File: src/rtl/fb_scanout.sv
// fb_scanout: 640x480@60 raster timing and framebuffer scan-out.
// Drives a linear read address to framebuffer port B and realigns its
// 1-cycle read data with hsync/vsync/de/frame_start for the TMDS encoder.
// Ports:
//   clk, rst_n   pixel clock, async active-low reset
//   en           scan enable; low holds the raster idle at (0,0)
//   addr_b       framebuffer port-B read address
//   rdata_b      port-B read data, valid one clock after addr_b
//   hsync, vsync sync outputs, polarity set by SYNC_POL
//   de, rgb      data enable and pixel data (rgb=0 when de=0)
//   frame_start  one-cycle pulse with output pixel (0,0)
module fb_scanout #(
    parameter int H_ACTIVE   = 640,
    parameter int H_FP       = 16,
    parameter int H_SYNC     = 96,
    parameter int H_BP       = 48,
    parameter int V_ACTIVE   = 480,
    parameter int V_FP       = 10,
    parameter int V_SYNC     = 2,
    parameter int V_BP       = 33,
    parameter int addr_width = 19,
    parameter int data_width = 12,
    parameter bit SYNC_POL   = 1'b0
) (
    input  logic                  clk,
    input  logic                  rst_n,
    input  logic                  en,
    output logic [addr_width-1:0] addr_b,
    input  logic [data_width-1:0] rdata_b,
    output logic                  hsync,
    output logic                  vsync,
    output logic                  de,
    output logic [data_width-1:0] rgb,
    output logic                  frame_start
);

    localparam int H_TOTAL = H_ACTIVE + H_FP + H_SYNC + H_BP;
    localparam int V_TOTAL = V_ACTIVE + V_FP + V_SYNC + V_BP;
    localparam int HW = $clog2(H_TOTAL);
    localparam int VW = $clog2(V_TOTAL);

    localparam logic [HW-1:0] H_LAST = HW'(H_TOTAL - 1);
    localparam logic [HW-1:0] H_ACT  = HW'(H_ACTIVE);
    localparam logic [HW-1:0] HS_BEG = HW'(H_ACTIVE + H_FP);
    localparam logic [HW-1:0] HS_END = HW'(H_ACTIVE + H_FP + H_SYNC);
    localparam logic [VW-1:0] V_LAST = VW'(V_TOTAL - 1);
    localparam logic [VW-1:0] V_ACT  = VW'(V_ACTIVE);
    localparam logic [VW-1:0] VS_BEG = VW'(V_ACTIVE + V_FP);
    localparam logic [VW-1:0] VS_END = VW'(V_ACTIVE + V_FP + V_SYNC);

    localparam logic INACT = ~SYNC_POL;

    // run marks that h_cnt/v_cnt hold a live raster position; the first
    // enabled edge only sets run so that (0,0) is the first counted pixel.
    logic                  run;
    logic [HW-1:0]         h_cnt;
    logic [VW-1:0]         v_cnt;
    logic [addr_width-1:0] addr_cnt;

    logic act0;
    logic hs0;
    logic vs0;
    logic fs0;
    logic v_blank;

    logic de1, hs1, vs1, fs1;
    logic de2, hs2, vs2, fs2;

    always_comb begin
        act0    = 1'b0;
        hs0     = 1'b0;
        vs0     = 1'b0;
        fs0     = 1'b0;
        v_blank = (v_cnt >= V_ACT);
        if (run) begin
            act0 = (h_cnt < H_ACT) && (v_cnt < V_ACT);
            hs0  = (h_cnt >= HS_BEG) && (h_cnt < HS_END);
            vs0  = (v_cnt >= VS_BEG) && (v_cnt < VS_END);
            fs0  = (h_cnt == '0) && (v_cnt == '0);
        end
    end

    // Raster counters
    always_ff @(posedge clk or negedge rst_n) begin
        if (!rst_n) begin
            run   <= 1'b0;
            h_cnt <= '0;
            v_cnt <= '0;
        end else if (!en) begin
            run   <= 1'b0;
            h_cnt <= '0;
            v_cnt <= '0;
        end else begin
            run <= 1'b1;
            if (run) begin
                if (h_cnt == H_LAST) begin
                    h_cnt <= '0;
                    if (v_cnt == V_LAST) v_cnt <= '0;
                    else                 v_cnt <= v_cnt + 1'b1;
                end else begin
                    h_cnt <= h_cnt + 1'b1;
                end
            end
        end
    end

    // Linear address: addr_cnt is the next pixel's address, addr_b the
    // registered read address presented to the RAM.
    always_ff @(posedge clk or negedge rst_n) begin
        if (!rst_n) begin
            addr_cnt <= '0;
            addr_b   <= '0;
        end else if (!en) begin
            addr_cnt <= '0;
            addr_b   <= '0;
        end else if (act0) begin
            addr_b   <= addr_cnt;
            addr_cnt <= addr_cnt + 1'b1;
        end else if (v_blank) begin
            addr_cnt <= '0;
            addr_b   <= '0;
        end
    end

    // Timing flags ride alongside the address and RAM latency
    always_ff @(posedge clk or negedge rst_n) begin
        if (!rst_n) begin
            {de1, hs1, vs1, fs1} <= '0;
            {de2, hs2, vs2, fs2} <= '0;
        end else if (!en) begin
            {de1, hs1, vs1, fs1} <= '0;
            {de2, hs2, vs2, fs2} <= '0;
        end else begin
            {de1, hs1, vs1, fs1} <= {act0, hs0, vs0, fs0};
            {de2, hs2, vs2, fs2} <= {de1, hs1, vs1, fs1};
        end
    end

    // Output register, aligned with rdata_b
    always_ff @(posedge clk or negedge rst_n) begin
        if (!rst_n) begin
            hsync       <= INACT;
            vsync       <= INACT;
            de          <= 1'b0;
            rgb         <= '0;
            frame_start <= 1'b0;
        end else if (!en) begin
            hsync       <= INACT;
            vsync       <= INACT;
            de          <= 1'b0;
            rgb         <= '0;
            frame_start <= 1'b0;
        end else begin
            hsync       <= hs2 ? SYNC_POL : INACT;
            vsync       <= vs2 ? SYNC_POL : INACT;
            de          <= de2;
            rgb         <= de2 ? rdata_b : '0;
            frame_start <= fs2;
        end
    end

endmodule

File: config.mk
export PLATFORM = ihp-sg13g2
export DESIGN_NAME = fb_scanout
export DESIGN_NICKNAME = d
export VERILOG_FILES = /design/src/rtl/fb_scanout.sv
export SDC_FILE = /design/constraint.sdc
export NUM_CORES = 1
export LEC_CHECK = 0
export BUFFER_PORTS_ARGS = -buffer_cell sg13g2_buf_4
export CAP_MARGIN = 0
export CORE_ASPECT_RATIO = 0.5
export CORE_MARGIN = 24
export CORE_UTILIZATION = 50
export DETAILED_ROUTE_END_ITERATION = 6
export GPL_TIMING_DRIVEN = 0
export PLACE_DENSITY = 0.72
export SYNTH_ARGS = -nofsm -noshare
export SYNTH_HDL_FRONTEND = slang
export SYNTH_SLANG_ARGS = --single-unit
File: constraint.sdc
create_clock -name clk -period 1.6 [get_ports clk]
set_clock_uncertainty 0.2 [all_clocks]
set_input_delay 0.24 -clock clk [delete_from_list [all_inputs] [get_ports clk]]
set_output_delay 0.24 -clock clk [all_outputs]
set_load 0.05 [all_outputs]
==> results of run 1 <==
==> cell type report <==
class	instances	area, µm²
inverter	10	54.4
clock buffer	17	749
buffer	20	160
sequential	83	4070
fill	573	4210
timing repair buffer	99	1210
multi-input combinational	272	2730
clock inverter	13	70.8
==> power breakdown <==
part           switching, mW  internal (mW)  total [mW]
combinational          0.117         0.0836       0.201
sequential            0.0191           2.84        2.86
clock                  0.679           1.52        2.20
total                  0.815           4.45        5.26
==> layer usage <==
| layer | wire, µm | track usage | up-vias |
|---|---|---|---|
| Metal5 | 4 | 0 | - |
| Metal4 | 600 | 0 | 2 |
| Metal3 | 5420 | 0.0965 | 117 |
| Metal2 | 8070 | 0.188 | 1447 |
| Metal1 | - | - | 1625 |
==> layout by cell type (no fill, tap or decap), types with 2 or more instances in the layout <==
cell	n
and3_1	2
mux2_1	17
nand3_1	14
nor3_1	11
buf_1	43
dfrbpq_2	4
buf_16	16
and2_1	40
xor2_1	11
nor4_2	5
nand2_2	2
or4_1	2
nor2_1	40
nor2b_1	2
or3_1	2
inv_1	23
nand2b_1	2
nor4_1	8
or2_1	3
a21oi_1	24
nand4_1	15
dfrbpq_1	79
nand3b_1	2
dlygate4sd3_1	13
and4_1	6
nand2_1	49
xnor2_1	5
o21ai_1	9
buf_4	51
buf_2	12
==> per-stage QoR <==
step / area, µm² / instances / hold WS (ns) / power, mW / setup WS, ns
after floorplan: 7010 / 387 / 0.0490 / 2.96 / 0.225
after global placement: 7720 / 436 / 0.0511 / 3.04 / 0.0661
after detailed placement: 7940 / 467 / 0.0546 / 3.06 / -0.175
after CTS: 9040 / 516 / 0.0414 / 5.28 / 0.00825
after global routing: 9050 / 514 / 0.0557 / 5.39 / 0.00427
final: 9050 / 514 / 0.0541 / 5.26 / 0.0725
==> final timing paths <==
| kind | start | to | slack (ns) | cells past startpoint |
|---|---|---|---|---|
| setup / recovery | addr_cnt[1] | addr_cnt[14] | 0.07 | 6 |
| hold / removal | en | vs1 | 0.05 | 4 |
| setup reg to reg | addr_cnt[1] | addr_cnt[14] | 0.07 | 6 |
| hold reg to reg | hs2 | hsync | 0.06 | 1 |
| max in group asynchronous | rst_n | rgb[6] | 0.48 | 4 |
| min in group asynchronous | rst_n | h_cnt[5] | 0.08 | 2 |
==> timing repair <==
action / 4_1_cts / 5_1_grt
endpoints found under the hold margin: 13 / 0
hold buffers: 13 / 0
setup buffers: 6 / 0
resized for setup: 4 / 12
setup endpoints to repair: 24 / 30
pin swaps: 2 / 2
==> flip-flops by register name, indices dropped and copies added (netlist names) <==
signal	flops
h_cnt	10
de	1
vs1	1
fs2	1
de2	1
fs1	1
rgb	12
v_cnt	10
hsync	1
hs2	1
addr_cnt	19
run	1
vsync	1
vs2	1
hs1	1
addr_b	19
de1	1
frame_start	1
==> worst min-delay path: stages <==
cell	delay, ns
buf_4	0.06
nor2b_1	0.10
nand3_1	0.07
nor3_1	0.04
==> cells by family after synthesis <==
group,Yosys count,share of synthesized area
AOI/OAI and AO/OA,33,0.0427
xor gates and xnor gates,16,0.0331
buffers and inverters,32,0.0326
DFF,83,0.580
muxes,17,0.0440
and+or+nand+nor,206,0.267
==> synth_stat cells <==
cell type	number	area share
nor2_1	40	0.041
nor3_1	11	0.014
a21oi_1	24	0.031
or2_1	3	0.0039
and2_1	40	0.052
nand3b_1	2	0.0036
buf_4	1	0.0021
buf_1	17	0.018
nand4_1	15	0.023
and4_1	7	0.015
or3_1	2	0.0036
inv_1	10	0.0078
dfrbpq_1	83	0.58
xnor2_1	5	0.010
nand2_2	1	0.0016
nor4_1	9	0.014
nand3_1	14	0.018
or4_1	2	0.0041
nand2b_1	2	0.0026
o21ai_1	9	0.012
mux2_1	17	0.044
xor2_1	11	0.023
buf_2	4	0.0052
nand2_1	50	0.052
nor2b_1	2	0.0026
and3_1	2	0.0036
nor4_2	4	0.012
==> results.py, run 1 <==
metrics = {
    "outcome": {
        "status": "complete, but fails checks",
        "violations": "fanout limit",
    },
    "floorplan": {
        "die_area_um2": 28400,
        "n_tap_cell": 0,
        "core_area_um2": 13300,
        "initial_utilization": 0.528,
        "io_pins": 50,
        "dieWidth_um": 215,
        "rows": 21,
        "dieHeight_um": 132,
    },
    "place": {
        "port_buffers": 49,
        "gp_congestion": 0.473,
        "hpwl_mm": 10.0,
    },
    "drt": {
        "via_per_inst": 6.21,
        "dr.first_iter.drc_count": 178,
        "postRouteAntennaNets": 0,
        "wl_mm": 14.1,
        "via_count": 3191,
        "firstDrtPassIters": 4,
        "wire_per_inst_um": 27.4,
        "drc": 0,
    },
    "synth": {
        "yosysWarningCount": 1,
        "ys_ff_latch": 83,
        "syn-cell-area_um2": 7010,
        "syn_avg_cell_area_um2": 18.1,
        "syn_nets": 402,
        "synthCells": 387,
        "ys_seq_area_frac": 0.580,
        "ys_types": 27,
    },
    "grt": {
        "antenna_found_initial": 0,
        "grt_first_pass_wirelength_mm": 22.2,
        "gr-total-overflow": 0,
        "grt_usage": 0.0688,
        "grt_pass1_vias": 3205,
        "grt_start_max_net_pins": 17,
    },
    "setup_path": {
        "cp-end-kind": "flip-flop",
        "path_cells": "and3_1 -> nand2_1 -> buf_2 -> buf_1 -> nor4_1 -> mux2_1",
        "arrival_ns": 1.50,
        "worstSetupPathType": "flip-flop to flip-flop",
        "crit_fanout": 8,
        "crit_required_ns": 1.58,
        "cp-start-kind": "flip-flop",
        "cp_slowest_cell": "dfrbpq_1",
        "crit_family": "simple AND/OR/NAND/NOR gates",
        "path_buf_inv": 2,
        "cpPeakStageDelay_ns": 0.24,
    },
    "layout": {
        "final_nets": 518,
        "final_core_util": 0.683,
        "num_antenna_cells": 0,
        "drive_gt1_frac": 0.179,
        "syn_to_final_growth_pct": 29.2,
    },
    "sta": {
        "clock.fmax_ghz": 0.655,
        "drv_slew": 0,
        "rsz0062_at_grt": "false",
        "hold_violations": 0,
        "setup_violations": 0,
        "min_period_ns": 1.53,
        "drv_fanout": 1,
        "slew_headroom": 0.878,
        "fin_setup_tns_ns": 0,
        "finalCritPeriodShare": 0.955,
        "worst_slew_pin_slew_ns": 0.306,
    },
    "power": {
        "powerDensity_nw_per_um2": 581,
        "p_leak_nw": 338,
        "ir_worst_vdd_mv": 11.7,
    },
    "flow_run": {
        "drv_cap": 0,
    },
    "clock_tree": {
        "numClockSinks": 83,
        "root_buffer": "buf_8",
        "tritoncts": "built",
        "clk_path_buf_depth": 2,
        "cts.clk_slew.worst_paths_ns": 0.03,
        "h-tree-depth": 4,
        "clk_latency_ns": 0.29,
        "cts_made_buffers": 17,
    },
    "hold_path": {
        "hp-class": "primary input to flip-flop",
    },
}
No activity file was read; power rests on OpenSTA's default activity.
==> run 2, diff against run 1 <==
--- a/config.mk
+++ b/config.mk
@@ -9,10 +9,9 @@
 export CAP_MARGIN = 0
 export CORE_ASPECT_RATIO = 0.5
 export CORE_MARGIN = 24
-export CORE_UTILIZATION = 50
+export CORE_UTILIZATION = 40
 export DETAILED_ROUTE_END_ITERATION = 6
 export GPL_TIMING_DRIVEN = 0
-export PLACE_DENSITY = 0.72
 export SYNTH_ARGS = -nofsm -noshare
 export SYNTH_HDL_FRONTEND = slang
 export SYNTH_SLANG_ARGS = --single-unit
==> run 2 against run 1 <==
  * The flow still finishes with violations (fanout limit)
  * Count of clock-buffer cells in the layout is the same
  * Critical path depth is 2 higher
  * Die area up 17%
  * Combinational power about the same
  * Global-route usage shrank 1.4 points
  * Final area grew 0.22%
  * Clock power hardly changed
  * Via count shrank 5.0%
  * Sequential power about the same
  * Non-clock buffer count rose by 2
  * First-iteration DRC count decreased by 20%
  * Hold slack gained 0.0054 ns
  * Largest power group unchanged
==> results.py, run 2 (same netlist as run 1, synthesis figures left out) <==
metrics = {
    "outcome": {
        "status": "complete, but fails checks",
        "violations": "fanout limit",
    },
    "sta": {
        "fin_setup_tns_ns": 0,
        "min_period_ns": 1.53,
        "worst_slew_pin_slew_ns": 0.327,
        "setup_ws_ns": 0.0723,
        "hold_violations": 0,
        "slew_headroom": 0.869,
        "finalCritPeriodShare": 0.955,
        "drv_slew": 0,
        "setup_violations": 0,
        "drv_fanout": 1,
        "clock.fmax_ghz": 0.655,
    },
    "layout": {
        "final_nets": 520,
        "fill_cells": 930,
        "regArea_um2": 4070,
        "drive_gt1_frac": 0.171,
        "reg_top3": "addr_b (19), addr_cnt (19), rgb (12)",
        "finalNonFillerCells": 516,
        "syn_to_final_growth_pct": 29.4,
        "multi_input_area_um2": 2750,
        "layout_common_cells": "82 x dfrbpq_1, 50 x buf_4, 49 x nand2_1",
        "num_antenna_cells": 0,
        "layout_commonest_cell": "dfrbpq_1",
        "final_core_util": 0.535,
    },
    "floorplan": {
        "dieWidth_um": 235,
        "n_tap_cell": 0,
        "die_area_um2": 33300,
        "dieHeight_um": 142,
        "core_area_um2": 16900,
        "io_pins": 50,
        "initial_utilization": 0.414,
        "rows": 24,
    },
    "clock_tree": {
        "root_buffer": "buf_8",
        "clk_path_buf_depth": 2,
        "cts.clk_slew.worst_paths_ns": 0.03,
        "cts_made_buffers": 17,
        "h-tree-depth": 4,
        "clk_latency_ns": 0.29,
        "tritoncts": "built",
        "numClockSinks": 83,
    },
    "drt": {
        "via_per_inst": 5.87,
        "firstDrtPassIters": 4,
        "wire_per_inst_um": 25.5,
        "postRouteAntennaNets": 0,
        "wl_mm": 13.1,
        "drc": 0,
        "dr.first_iter.drc_count": 142,
        "via_count": 3031,
    },
    "power": {
        "p_switching_uw": 809,
        "total_power_mw": 5.26,
        "comb_power_share": 0.038,
        "ir_worst_vdd_mv": 7.75,
        "swShare": 0.154,
        "pwr-share-clk": 0.418,
        "p_seq_frac": 0.544,
        "p_leak_nw": 552,
        "powerDensity_nw_per_um2": 579,
        "p_int_mw": 4.45,
    },
    "setup_path": {
        "cp-start-kind": "flip-flop",
        "r2r_slack_ns": 0.07,
        "reg2reg_to": "de1",
        "critPathLaunch": "v_cnt[6]",
        "cp-end-kind": "flip-flop",
        "worstRegToRegCells": 8,
        "worstSetupPathType": "flip-flop to flip-flop",
        "r2r_start": "v_cnt[6]",
        "arrival_ns": 1.49,
        "crit_required_ns": 1.57,
        "crit_fanout": 8,
    },
    "place": {
        "port_buffers": 49,
        "dp_cells": 469,
        "dpl_worst_slack_ns": -0.215,
        "hpwl_mm": 9.74,
        "gp_congestion": 0.484,
    },
    "flow_run": {
        "drv_cap": 0,
    },
    "hold_path": {
        "hp-class": "flip-flop to flip-flop",
        "min_from": "fs1",
        "holdPathStages": 1,
        "hold_end": "fs2",
    },
    "grt": {
        "gr-total-overflow": 0,
        "grt_first_pass_wirelength_mm": 21.0,
        "grt_pass1_vias": 3242,
        "antenna_found_initial": 0,
        "grt_start_max_net_pins": 17,
        "grt_usage": 0.0550,
    },
}
==> run 2: timing repair <==
item	4_1_cts	5_1_grt
setup buffers	4	2
hold buffers	13	0
hold endpoints to repair	13	0
gates resized for setup	2	8
endpoints found under the setup margin	25	34
cloned	0	0
pin swaps	2	2
==> run 2: worst max-delay path, cell delays in order, from the launching register on <==
cell	delay (ns)
dfrbpq_1	0.23
nand4_1	0.15
buf_2	0.12
nand2_2	0.06
buf_1	0.12
buf_2	0.15
buf_1	0.14
buf_2	0.16
nor2_1	0.07
==> run 2: final cells by class <==
cell class                      instances  share of cell area
Clock buffer                           17              0.0826
Multi-Input combinational cell        272               0.303
Clock inverter                         13             0.00780
Buffer                                 20              0.0176
Inverter                               10             0.00600
Timing Repair Buffer                  101               0.134
Sequential cell                        83               0.448
==> run 2: how the worst max path moves through the flow <==
stage,slack [ns],cells after the start,end
final,0.07,8,de1
after global routing,-0.02,8,de1
after CTS,-0.02,7,v_cnt[7]
after detailed placement,-0.22,7,de1
after global placement,0.02,5,addr_cnt[17]
after floorplan,0.23,6,v_cnt[7]
==> run 2: power by group through the flow <==
stage               sequential [mW]  clock [mW]  combinational [mW]
global route                   2.86        2.32               0.218
CTS                            2.86        2.23               0.200
finish                         2.86        2.20               0.198
detailed placement             2.89           0               0.178
global placement               2.89           0               0.155
floorplan                      2.90           0              0.0658
==> run 2: metal layers <==
layer   GRT usage  routed length, µm
Metal5          0                  0
Metal4   0.000673                298
Metal3     0.0848               5550
Metal2      0.141               7290
==> run 2: per-stage QoR <==
stage	instance area [µm²]	hold WS [ns]
final	9070	0.0595
after global routing	9070	0.0688
after CTS	9020	0.0513
after detailed placement	7960	0.0511
after global placement	7720	0.0514
after floorplan	7010	0.0490
==> run 3, diff against run 2 <==
==> config.mk (replaced) <==
export PLATFORM = ihp-sg13g2
export DESIGN_NAME = fb_scanout
export DESIGN_NICKNAME = d
export VERILOG_FILES = /design/src/rtl/fb_scanout.sv
export SDC_FILE = /design/constraint.sdc
export NUM_CORES = 1
export LEC_CHECK = 0
export CAP_MARGIN = 40
export CORE_ASPECT_RATIO = 0.5
export CORE_MARGIN = 24
export CORE_UTILIZATION = 50
export DETAILED_ROUTE_END_ITERATION = 6
export DONT_BUFFER_PORTS = 1
export GPL_TIMING_DRIVEN = 0
export PLACE_DENSITY = 0.68
export SYNTH_ARGS = -nofsm -noshare
export SYNTH_HDL_FRONTEND = slang
export SYNTH_SLANG_ARGS = --single-unit
==> run 3 against run 2 <==
  * Largest cell class unchanged
  * Critical endpoint is now v_cnt[8]
  * Largest power group unchanged
  * Total power is 0.62% lower
  * Utilization is 9.3 points higher
  * Register-to-register slack hardly changed
  * Count of clock-buffer cells in the layout stayed put
  * Non-clock buffer count is 62 lower
  * The run still ends with fanout limit unresolved
  * Critical path depth is 2 lower
  * Global-route usage is 0.68 points higher
==> results.py, run 3 (same netlist as run 1, synthesis figures left out) <==
metrics = {
    "outcome": {
        "status": "complete, but fails checks",
        "violations": "fanout limit",
    },
    "setup_path": {
        "arrival_ns": 1.49,
        "r2r_slack_ns": 0.08,
        "reg2reg_to": "v_cnt[8]",
        "cp-start-kind": "flip-flop",
        "crit_fanout": 8,
        "worstRegToRegCells": 6,
        "r2r_start": "h_cnt[0]",
        "crit_required_ns": 1.58,
        "worstSetupPathType": "flip-flop to flip-flop",
        "cp-end-kind": "flip-flop",
    },
    "sta": {
        "hold_ws_ns": 0.00629,
        "drv_fanout": 3,
        "rsz0062_at_grt": "false",
        "finalCritPeriodShare": 0.949,
        "slew_headroom": 0.790,
        "drv_slew": 0,
        "worst_slew_pin_slew_ns": 0.528,
        "setup_violations": 0,
        "clock.fmax_ghz": 0.659,
        "setup_ws_ns": 0.0816,
        "fin_setup_tns_ns": 0,
        "hold_violations": 0,
        "min_period_ns": 1.52,
    },
    "power": {
        "powerDensity_nw_per_um2": 627,
        "p_leak_nw": 366,
        "ir_worst_vdd_mv": 6.50,
    },
    "drt": {
        "firstDrtPassIters": 4,
        "wire_per_inst_um": 28.0,
        "via_per_inst": 6.38,
        "wl_mm": 12.7,
        "via_count": 2896,
        "dr.first_iter.drc_count": 148,
        "postRouteAntennaNets": 0,
        "drc": 0,
    },
    "place": {
        "gp_congestion": 0.470,
        "port_buffers": 0,
        "post_dp_cell_area_um2": 7130,
        "dpl_worst_slack_ns": -0.183,
        "hpwl_mm": 8.57,
    },
    "floorplan": {
        "rows": 21,
        "initial_utilization": 0.528,
        "io_pins": 50,
        "dieWidth_um": 215,
        "die_area_um2": 28400,
        "core_area_um2": 13300,
        "n_tap_cell": 0,
        "dieHeight_um": 132,
    },
    "grt": {
        "grt_start_max_net_pins": 84,
        "grt_pass1_vias": 3024,
        "grt_first_pass_wirelength_mm": 20.1,
        "grt_usage": 0.0618,
        "antenna_found_initial": 0,
        "gr-total-overflow": 0,
    },
    "clock_tree": {
        "clk_latency_ns": 0.29,
        "tritoncts": "built",
        "root_buffer": "buf_8",
        "cts_made_buffers": 17,
        "h-tree-depth": 4,
        "numClockSinks": 83,
        "clk_path_buf_depth": 2,
        "cts.clk_slew.worst_paths_ns": 0.03,
    },
    "layout": {
        "final_core_util": 0.628,
        "reg_top3": "addr_b (19), addr_cnt (19), rgb (12)",
        "postLayoutCellArea_um2": 8330,
        "layout_commonest_cell": "dfrbpq_1",
        "final_nets": 458,
        "num_antenna_cells": 0,
        "syn_to_final_growth_pct": 18.9,
        "drive_gt1_frac": 0.0903,
        "layout_common_cells": "82 x dfrbpq_1, 50 x nand2_1, 40 x and2_1, 40 x nor2_1, 27 x buf_1",
    },
    "flow_run": {
        "drv_cap": 0,
    },
    "hold_path": {
        "min_from": "en",
        "holdPathStages": 3,
        "hp-class": "primary input to flip-flop",
        "hold_end": "de2",
    },
}
[run 3: changes by cell type in the layout (fill, tap and decap cells not counted)]
cell | before | now
buf_4 | 50 | 3
buf_1 | 47 | 27
dlygate4sd3_1 | 13 | 16
buf_16 | 16 | 17
buf_2 | 11 | 12
nand2_1 | 49 | 50
nand2_2 | 2 | 1
nor4_1 | 6 | 7
nor4_2 | 7 | 6
[run 3: per-stage QoR]
step                      total power [mW]  std cells
after floorplan                       2.96        387
after global placement                2.98        387
after detailed placement              3.00        404
after CTS                             5.22        452
after global routing                  5.36        454
final                                 5.22        454
[run 3: worst max-delay path by stage]
| stage | from | to | slack (ns) | cells past startpoint |
|---|---|---|---|---|
| after global placement | h_cnt[7] | addr_cnt[15] | 0.06 | 5 |
| after floorplan | h_cnt[0] | v_cnt[7] | 0.23 | 6 |
| after CTS | h_cnt[0] | v_cnt[8] | 0.009 | 7 |
| after detailed placement | v_cnt[6] | addr_b[13] | -0.18 | 7 |
| after global routing | addr_cnt[1] | addr_cnt[14] | 0.01 | 6 |
| final | h_cnt[0] | v_cnt[8] | 0.08 | 6 |
[run 3: critical path, stage by stage (launching register included)]
cell      delay [ns]
dfrbpq_1        0.24
and4_1          0.26
nand3_1         0.11
buf_2           0.10
buf_2           0.12
nor4_2          0.16
mux2_1          0.20
[run 3: repair_timing]
action | in CTS | in global routing
resized for setup | 5 | 8
setup endpoints to repair | 24 | 28
pin swaps | 2 | 0
hold buffers | 14 | 3
hold endpoints to repair | 98 | 20
setup buffers | 4 | 0
gates cloned | 0 | 0
[run 3: layer usage]
metal	vias up	track usage	share of wire	wire length, µm
Metal5	-	0	0	0
Metal4	0	0.000155	0.023	288
Metal3	62	0.0895	0.41	5170
Metal2	1334	0.166	0.57	7240
Metal1	1500	-	-	-
[run 3: cell type report]
type,instances,area [µm²]
Clock inverter,13,70.8
Sequential cell,83,4070
Clock buffer,17,749
Timing Repair Buffer,39,494
Multi-Input combinational cell,272,2730
Buffer,20,161
Fill cell,633,4930
Inverter,10,54.4
[run 3: report_power, final]
group	internal, mW	total, mW	switching, mW
Sequential	2.84	2.88	0.0331
Combinational	0.0641	0.155	0.0906
Clock	1.52	2.19	0.672
Total	4.43	5.22	0.795
